===== config.mk =====
export PLATFORM = ihp-sg13g2
export DESIGN_NAME = group_serial_adder
export DESIGN_NICKNAME = d
export VERILOG_FILES = /design/src/rtl/cla_pkg.sv /design/src/rtl/group_add.sv /design/src/rtl/group_serial_adder.sv
export SDC_FILE = /design/constraint.sdc
export NUM_CORES = 1
export LEC_CHECK = 0
export BUFFER_PORTS_ARGS = -buffer_cell sg13g2_buf_2
export CORE_UTILIZATION = 57
export DETAILED_ROUTE_END_ITERATION = 8
export PLACE_DENSITY_LB_ADDON = 0.15
export SYNTH_ARGS = -nofsm -noshare
export SYNTH_HDL_FRONTEND = slang
export SYNTH_SLANG_ARGS = --single-unit

===== constraint.sdc =====
create_clock -name clk -period 1.55 [get_ports clk]
set_input_delay 0.2325 -clock clk [delete_from_list [all_inputs] [get_ports clk]]
set_output_delay 0.2325 -clock clk [all_outputs]
set_load 0.005 [all_outputs]

===== src/rtl/cla_pkg.sv =====
// Shared definitions for the group-serial adder: FSM state encoding and
// the default number of bits added per cycle.
package cla_pkg;

  typedef enum logic [1:0] {
    IDLE = 2'd0,
    RUN  = 2'd1,
    DONE = 2'd2
  } state_t;

  localparam int GROUPSIZE_DEFAULT = 4;

endpackage


===== src/rtl/group_add.sv =====
// Combinational W-bit group adder. Besides the sum and carry out it reports
// the carry into the group's MSB, which the top uses for signed overflow.
module group_add #(
  parameter int W = 4
) (
  input  logic [W-1:0] a,
  input  logic [W-1:0] b,
  input  logic         cin,
  output logic [W-1:0] s,
  output logic         cout,
  output logic         cmsb
);

  logic [W:0] total;

  assign total = {1'b0, a} + {1'b0, b} + {{W{1'b0}}, cin};
  assign s     = total[W-1:0];
  assign cout  = total[W];
  // Carry into the MSB recovered from the MSB sum bit and its two operand bits.
  assign cmsb  = s[W-1] ^ a[W-1] ^ b[W-1];

endmodule


===== src/rtl/group_serial_adder.sv =====
// Group-serial adder/subtractor: adds GROUPSIZE bits per cycle, LSB group
// first, taking WIDTH/GROUPSIZE cycles per operation. Subtraction folds into
// addition by inverting b and forcing the carry-in to 1.
// Optional feature: define GROUP_SERIAL_OVERFLOW_EN to add the signed
// overflow output.
module group_serial_adder
  import cla_pkg::*;
#(
  parameter int WIDTH     = 32,
  parameter int GROUPSIZE = GROUPSIZE_DEFAULT
) (
  input  logic             clk,
  input  logic             rst_n,
  input  logic             in_valid,
  output logic             in_ready,
  input  logic [WIDTH-1:0] a,
  input  logic [WIDTH-1:0] b,
  input  logic             sub,
  input  logic             cin,
  output logic             out_valid,
  input  logic             out_ready,
  output logic [WIDTH-1:0] sum,
`ifdef GROUP_SERIAL_OVERFLOW_EN
  output logic             overflow,
`endif
  output logic             cout
);

  localparam int N     = WIDTH / GROUPSIZE;
  localparam int IDX_W = (N > 1) ? $clog2(N) : 1;
  localparam logic [IDX_W-1:0] LAST = IDX_W'(N - 1);

  if ((WIDTH % GROUPSIZE) != 0) begin : g_bad_width
    $error("group_serial_adder: WIDTH must be a multiple of GROUPSIZE");
  end

  state_t               state;
  logic [WIDTH-1:0]     a_r;
  logic [WIDTH-1:0]     b_r;
  logic                 carry;
  logic [IDX_W-1:0]     idx;
  logic [GROUPSIZE-1:0] ga;
  logic [GROUPSIZE-1:0] gb;
  logic [GROUPSIZE-1:0] gs;
  logic                 gcout;
  logic                 gcmsb;

  assign ga = a_r[idx*GROUPSIZE +: GROUPSIZE];
  assign gb = b_r[idx*GROUPSIZE +: GROUPSIZE];

  group_add #(.W(GROUPSIZE)) u_group_add (
    .a    (ga),
    .b    (gb),
    .cin  (carry),
    .s    (gs),
    .cout (gcout),
    .cmsb (gcmsb)
  );

`ifndef GROUP_SERIAL_OVERFLOW_EN
  logic unused_cmsb;
  assign unused_cmsb = gcmsb;
`endif

  // Control FSM plus group datapath; handshake outputs are registered with the state.
  always_ff @(posedge clk) begin
    if (!rst_n) begin
      state     <= IDLE;
      in_ready  <= 1'b1;
      out_valid <= 1'b0;
      sum       <= '0;
      cout      <= 1'b0;
      carry     <= 1'b0;
      idx       <= '0;
`ifdef GROUP_SERIAL_OVERFLOW_EN
      overflow  <= 1'b0;
`endif
    end else begin
      case (state)
        IDLE: begin
          if (in_valid) begin
            a_r      <= a;
            b_r      <= b ^ {WIDTH{sub}};
            carry    <= sub | cin;
            idx      <= '0;
            state    <= RUN;
            in_ready <= 1'b0;
          end
        end
        RUN: begin
          sum[idx*GROUPSIZE +: GROUPSIZE] <= gs;
          carry <= gcout;
          if (idx == LAST) begin
            cout      <= gcout;
`ifdef GROUP_SERIAL_OVERFLOW_EN
            overflow  <= gcmsb ^ gcout;
`endif
            state     <= DONE;
            out_valid <= 1'b1;
          end else begin
            idx <= idx + 1'b1;
          end
        end
        DONE: begin
          if (out_ready) begin
            state     <= IDLE;
            out_valid <= 1'b0;
            in_ready  <= 1'b1;
          end
        end
        default: begin
          state     <= IDLE;
          in_ready  <= 1'b1;
          out_valid <= 1'b0;
        end
      endcase
    end
  end

endmodule

==> results.json, run 1 <==
{
  "status": "finished with violations",
  "violations": "max-fanout violations",
  "place_hpwl_um": 15930,
  "crit_type": "flip-flop to flip-flop",
  "yosysUniqueCellTypes": 40,
  "postCtsHoldBufs": 0,
  "wl_um": 19770,
  "slew_headroom_pct": 86.62,
  "p_comb_share_pct": 18.1,
  "hold_end": "a_r[3]",
  "hold_class": "primary input to flip-flop",
  "crit_fanout": 8,
  "reg2reg_depth": 9,
  "reg2reg_to": "sum[11]",
  "final_layout_size_suffix_gt1_share_pct": 21.42,
  "yosysWarnings": 1,
  "drcViolationCount": 0,
  "tightest_slew_ns": 0.3355,
  "syn_to_final_growth_pct": 22.87,
  "clockBufferDepth": 2,
  "io_buffer_count": 104,
  "first_iter_violations": 294,
  "layout_commonest_cell": "buf_2",
  "arrival_ns": 1.73,
  "routed-wl-metal3_um": 8277,
  "dieArea_um2": 28680,
  "path_clk_slew_ns": 0.04,
  "cp_slowest_cell": "or4_1",
  "cp-end-kind": "flip-flop",
  "seqCellArea_um2": 5149,
  "stdcell_area_um2": 12640,
  "dp.cells": 782,
  "htree_levels": 4,
  "post-route-min-period_ns": 1.528,
  "p_per_area_nw_per_um2": 549.8,
  "metal4_length_um": 875,
  "die_h_um": 169.3,
  "dpl_cell_area_um2": 12050,
  "grt_pass1_wl_um": 31230,
  "p_leak_nw": 393.3,
  "gp_congestion": 0.5346,
  "maxCapViolCount": 0,
  "grt_max_degree": 17,
  "numCtsBuffers": 17,
  "switching_share_pct": 20.72,
  "via_per_inst": 5.673,
  "synth_area_um2": 10290,
  "critical_path_required_ns": 1.76,
  "critPathMaxStageDelay_ns": 0.25,
  "insertion_delay_ns": 0.34,
  "taps": 0,
  "drt_first_pass_iters": 4,
  "cts_root_buffer": "buf_4",
  "finalSetupViolCount": 0,
  "grt_antenna_before_repair": 0,
  "synth_area_leaders": "dfrbpq_1, mux2_1, xnor2_1, o21ai_1, mux4_1",
  "cts_tree": "done",
  "drv_fanout": 1,
  "wl_metal2_um": 10610,
  "syn_avg_cell_area_um2": 19.16,
  "nets": 882,
  "path_cells": "buf_8 > mux2_1 > mux4_1 > nor2_2 > a221oi_1 > or4_1 > buf_8 > nand4_1 > nand4_1",
  "rsz0062_at_grt": "true",
  "layout_common_cells": "buf_2, tiehi, dfrbpq_1",
  "die_w_um": 169.3,
  "fin_crit_sh_pct": 98.59,
  "fmax_mhz": 654.4,
  "cts.sinks": 105,
  "p_switching_mw": 1.440,
  "overflow": 0,
  "initial_core_util_pct": 58.06,
  "grtUsageTotal_pct": 9.460,
  "fin_skew_ns": 0.01203,
  "timing.hold.ws_ns": 0.08412,
  "ant_nets": 0,
  "seqPwrFrac_pct": 60.9,
  "clockPowerShare_pct": 21.0,
  "fill_cells": 832,
  "peakVddDrop_mv": 10.44,
  "timing.rr.start": "idx[2]",
  "wire_per_inst_um": 24.20,
  "grt_pass1_vias": 4802,
  "synth.ff_latch_count": 105,
  "core_um2": 17720,
  "start_kind": "flip-flop",
  "synth_top_area_share_pct": 50.00,
  "synth-seq-area-share_pct": 50.00,
  "worst_hold_startpoint": "a[3]",
  "yosys.area.top_type": "dfrbpq_1",
  "antenna_cells": 0,
  "r2r_setup_slack_ns": 0.02,
  "slew_viol_final": 0,
  "syn_inst": 537,
  "rows": 35,
  "final_cells": 817,
  "hold_viol": 0,
  "io-pin-count": 105,
  "min_path_cells": 2,
  "vias": 4635,
  "multiInputGateArea_um2": 4462,
  "internal-power_mw": 5.509
}
cells in the mapped netlist, drive strengths merged:
master	count
buf	41
mux2	45
or2	5
nand2	50
or4	2
a221oi	4
xnor2	38
nand3b	11
nand4	29
inv	9
and2	9
a21oi	32
or3	3
nand3	24
tiehi	1
a22oi	2
nor2	23
dfrbpq	105
nor4	3
xor2	1
o21ai	54
a21o	1
nor2b	10
and3	1
mux4	9
nor3	9
nand2b	16
critical path: cells and delay by family, from the launching register on:
| kind | cells | cell delay [ns] |
|---|---|---|
| simple gates | 4 | 0.47 |
| mux | 2 | 0.40 |
| buf+inv | 2 | 0.21 |
| flops | 1 | 0.20 |
| compound gates | 1 | 0.12 |
power groups by stage:
stage	Sequential [mW]	Combinational, mW	Clock (mW)
2_1_floorplan	4.21	0.807	0
3_3_place_gp	4.27	1.11	0
3_5_place_dp	4.28	1.14	0
4_1_cts	4.24	1.22	1.48
5_1_grt	4.27	1.37	1.58
6_report	4.23	1.26	1.46
cell families after synthesis:
| kind of cell | Yosys count | share of synthesized area, % |
|---|---|---|
| AO/OA/AOI/OAI | 93 | 8.588 |
| other | 1 | 0.07055 |
| AND/OR/NAND/NOR | 195 | 17.81 |
| multiplexers | 54 | 11.34 |
| buffers and inverters | 50 | 6.684 |
| XOR/XNOR | 39 | 5.503 |
| flip-flops | 105 | 50.00 |
state kept, by name, summed over array words and instances (netlist names):
register and flops:
in_ready 1, state 2, idx 3, out_valid 1, a_r 32, b_r 32, cout 1, carry 1
sum 32
routing by layer:
metal / share of wire [%] / GRT usage [%] / up-vias
Metal1: - / - / 2438
Metal2: 54 / 24.73 / 2053
Metal3: 42 / 14.01 / 140
Metal4: 4.4 / 0.3503 / 4
Metal5: 0.046 / 0 / -
through the flow:
step	TNS [ns]	total power, mW	worst slack (ns)	utilization [%]
final	0	6.949	0.02182	71.35
after global routing	-0.2796	7.217	-0.05316	71.35
after CTS	0	6.940	0.007899	70.94
after detailed placement	-0.8743	5.416	-0.08101	68.03
after global placement	-0.02433	5.382	-0.009989	68.03
after floorplan	0	5.014	0.1350	-
cell type report:
class / count / share of cell area (%)
Inverter: 9 / 0.4306
Tie cell: 105 / 6.028
Clock inverter: 7 / 0.3014
Clock buffer: 17 / 3.100
Multi-Input combinational cell: 381 / 35.30
Timing Repair Buffer: 193 / 14.11
Sequential cell: 105 / 40.73
worst max path at each step:
stage / from / end / slack [ns]
after floorplan: idx[2] / sum[11] / 0.14
after detailed placement: idx[1] / sum[11] / -0.08
after global placement: idx[1] / sum[7] / -0.01
final: idx[2] / sum[11] / 0.02
after CTS: idx[1] / sum[19] / 0.008
after global routing: idx[1] / sum[23] / -0.05
repair_timing:
item                                    4_1_cts  5_1_grt
gates resized for setup                       4       11
pin swaps                                     6       14
setup buffers                                 7        5
hold endpoints to repair                      0        0
endpoints found under the setup margin       18       17
(Power assumes the default switching activity.)
==> run 2, diff against run 1 <==
--- a/config.mk
+++ b/config.mk
@@ -6,9 +6,10 @@
 export NUM_CORES = 1
 export LEC_CHECK = 0
 export BUFFER_PORTS_ARGS = -buffer_cell sg13g2_buf_2
-export CORE_UTILIZATION = 57
+export CORE_UTILIZATION = 56
 export DETAILED_ROUTE_END_ITERATION = 8
 export PLACE_DENSITY_LB_ADDON = 0.15
 export SYNTH_ARGS = -nofsm -noshare
 export SYNTH_HDL_FRONTEND = slang
+export SYNTH_HIERARCHICAL = 1
 export SYNTH_SLANG_ARGS = --single-unit
==> results.json, run 2 <==
{
  "ys_top_cells_by_count": "mux2_1, dfrbpq_1, and2_1",
  "synth_area_leaders": "dfrbpq_1, mux2_1, mux4_1, xor2_1, and2_1",
  "start_kind": "flip-flop",
  "slew_viol_final": 0,
  "status": "finished with violations",
  "drv_fanout": 1,
  "critPathMaxStageDelay_ns": 0.23,
  "fin_crit_sh_pct": 98.96,
  "yosysUniqueCellTypes": 30,
  "critical_path_depth": 10,
  "fill_cells": 762,
  "synth.ff_latch_count": 105,
  "reg2reg_to": "sum[7]",
  "cts_tree": "done",
  "numCtsBuffers": 17,
  "reg2reg_depth": 10,
  "crit_fanout": 8,
  "grt_pass1_vias": 3703,
  "startpoint": "idx[2]",
  "p_per_area_nw_per_um2": 572.7,
  "htree_levels": 4,
  "peakVddDrop_mv": 6.899,
  "postCtsHoldBufs": 0,
  "yosys.area.top_type": "dfrbpq_1",
  "cp_slowest_cell": "mux4_1",
  "synth_area_um2": 9673,
  "dpl_cell_area_um2": 11300,
  "multiInputGateArea_um2": 3988,
  "stdcell_area_um2": 11760,
  "seqCellArea_um2": 5147,
  "grtUsageTotal_pct": 7.990,
  "cts_root_buffer": "buf_4",
  "yosysWarnings": 4,
  "arrival_ns": 1.75,
  "violations": "max-fanout violations",
  "io-pin-count": 105,
  "slew_headroom_pct": 88.57,
  "top_regs": "a_r x32, b_r x32, sum x32",
  "grt_max_degree": 17,
  "insertion_delay_ns": 0.34,
  "syn_inst": 407,
  "critical_path_required_ns": 1.77,
  "initial_core_util_pct": 57.43,
  "final_layout_size_suffix_gt1_share_pct": 23.14,
  "synth_top_area_share_pct": 53.18,
  "finalSetupViolCount": 0,
  "fin_skew_ns": 0.004159,
  "vias": 3331,
  "die_h_um": 166.4,
  "syn_to_final_growth_pct": 21.59,
  "r2r_setup_slack_ns": 0.02,
  "synth-seq-area-share_pct": 53.18,
  "io_buffer_count": 104,
  "nets": 709,
  "post-route-min-period_ns": 1.534,
  "first_iter_violations": 92,
  "setup_tns_ns": 0,
  "drcViolationCount": 0,
  "crit_type": "flip-flop to flip-flop",
  "layout_common_cells": "buf_2, tiehi, mux2_1",
  "cp-end-kind": "flip-flop",
  "hold_viol": 0,
  "dieArea_um2": 27700,
  "ant_nets": 0,
  "path_clk_slew_ns": 0.04,
  "min_path_cells": 2,
  "syn_avg_cell_area_um2": 23.77,
  "core_um2": 16840,
  "crit_end": "sum[7]",
  "layout_commonest_cell": "buf_2",
  "timing.rr.start": "idx[2]",
  "fmax_mhz": 652.0,
  "wire_per_inst_um": 25.06,
  "maxCapViolCount": 0,
  "wl_um": 16140,
  "crit_family": "multiplexers",
  "yosysMostFrequentCell": "mux2_1",
  "overflow": 0,
  "path_buf_inv": 2,
  "path_cells": "buf_8 > mux4_1 > mux2_2 > nor2_2 > or3_1 > a21o_1 > inv_2 > xnor2_1 > and2_2 > mux2_1",
  "p_leak_nw": 396.7,
  "gp_congestion": 0.5289,
  "clockBufferDepth": 2,
  "grt_antenna_before_repair": 0,
  "place_hpwl_um": 13100,
  "hold_class": "primary input to flip-flop",
  "cts.sinks": 105,
  "tightest_slew_ns": 0.2865,
  "rsz0062_at_grt": "true",
  "ys.flop_type": "dfrbpq_1",
  "rows": 34,
  "via_per_inst": 5.172,
  "antenna_cells": 0,
  "die_w_um": 166.4,
  "taps": 0,
  "grt_pass1_wl_um": 25100,
  "drt_first_pass_iters": 4
}
[run 2: changes by cell type in the layout (fill, tap and decap cells not counted), sizes merged, moves of 13 or more]
cell,before,now
and2,9,41
nand4,29,0
nand2,50,4
nor2,23,10
buf,210,165
nand2b,16,2
nand3,24,8
a21oi,32,6
o21ai,54,7
xnor2,38,7
xor2,1,33
mux2,45,106
[run 2: logic make-up (layout without fill, tap and decap cells)]
| family | after synthesis | count (layout) | share of synthesized area, % |
|---|---|---|---|
| AO/OA/AOI/OAI | 16 | 16 | 1.669 |
| XOR/XNOR | 40 | 40 | 6.003 |
| other | 1 | 105 | 0.07503 |
| buffers and inverters | 46 | 179 | 5.609 |
| multiplexers | 122 | 122 | 26.19 |
| flip-flops | 105 | 105 | 53.18 |
| AND/OR/NAND/NOR | 77 | 77 | 7.278 |
[run 2: area by class of cell]
| cell class | instances | area share [%] |
|---|---|---|
| clock buffer | 17 | 3.332 |
| inverter | 7 | 0.3548 |
| tie | 105 | 6.480 |
| clock inverter | 7 | 0.3240 |
| multi-input combinational | 255 | 33.91 |
| timing repair buffer | 148 | 11.83 |
| sequential | 105 | 43.77 |
[run 2: how the worst min path moves through the flow]
stage / startpoint / end / slack [ns]
after detailed placement: out_valid / out_valid / 0.28
after global routing: a[23] / a_r[23] / 0.05
final: a[17] / a_r[17] / 0.08
after floorplan: out_valid / out_valid / 0.27
after global placement: out_valid / out_valid / 0.28
after CTS: a[11] / a_r[11] / 0.06
[run 2: repair_timing]
item                       CTS  global route
gates resized for setup      5             2
cloned                       0             0
setup endpoints to repair   13            17
setup buffers                1             1
pin swaps                    1             2
[run 2: metal layers]
layer | wire, um | part of all wire (%) | track usage [%]
Metal5 | 0 | 0 | 0
Metal4 | 181 | 1.1 | 0
Metal3 | 6853 | 42 | 12.22
Metal2 | 9101 | 56 | 20.74
[run 2: power breakdown]
part	internal [mW]	total, mW	switching [mW]
clock network	0.793	1.44	0.646
registers	4.15	4.31	0.165
logic	0.581	0.982	0.401
total	5.52	6.73	1.21
[run 2: worst reg2reg max path, delay by kind of cell (launching register included)]
family	cells	stage delay (ns)
compound gates	1	0.13
xor+xnor	1	0.07
buf+inv	2	0.13
flops	1	0.20
mux	3	0.53
simple gates	3	0.36
[run 2: through the flow]
stage	setup WS [ns]	power, mW	hold slack [ns]	instances	utilization (%)
finish	0.01619	6.735	0.07924	644	69.83
global route	-0.07620	6.991	0.04765	644	69.83
CTS	0.005067	6.777	0.06403	643	69.76
global placement	-0.01563	5.302	0.2765	618	67.11
floorplan	0.0001024	4.998	0.2726	511	-
detailed placement	-0.08750	5.330	0.2811	618	67.11
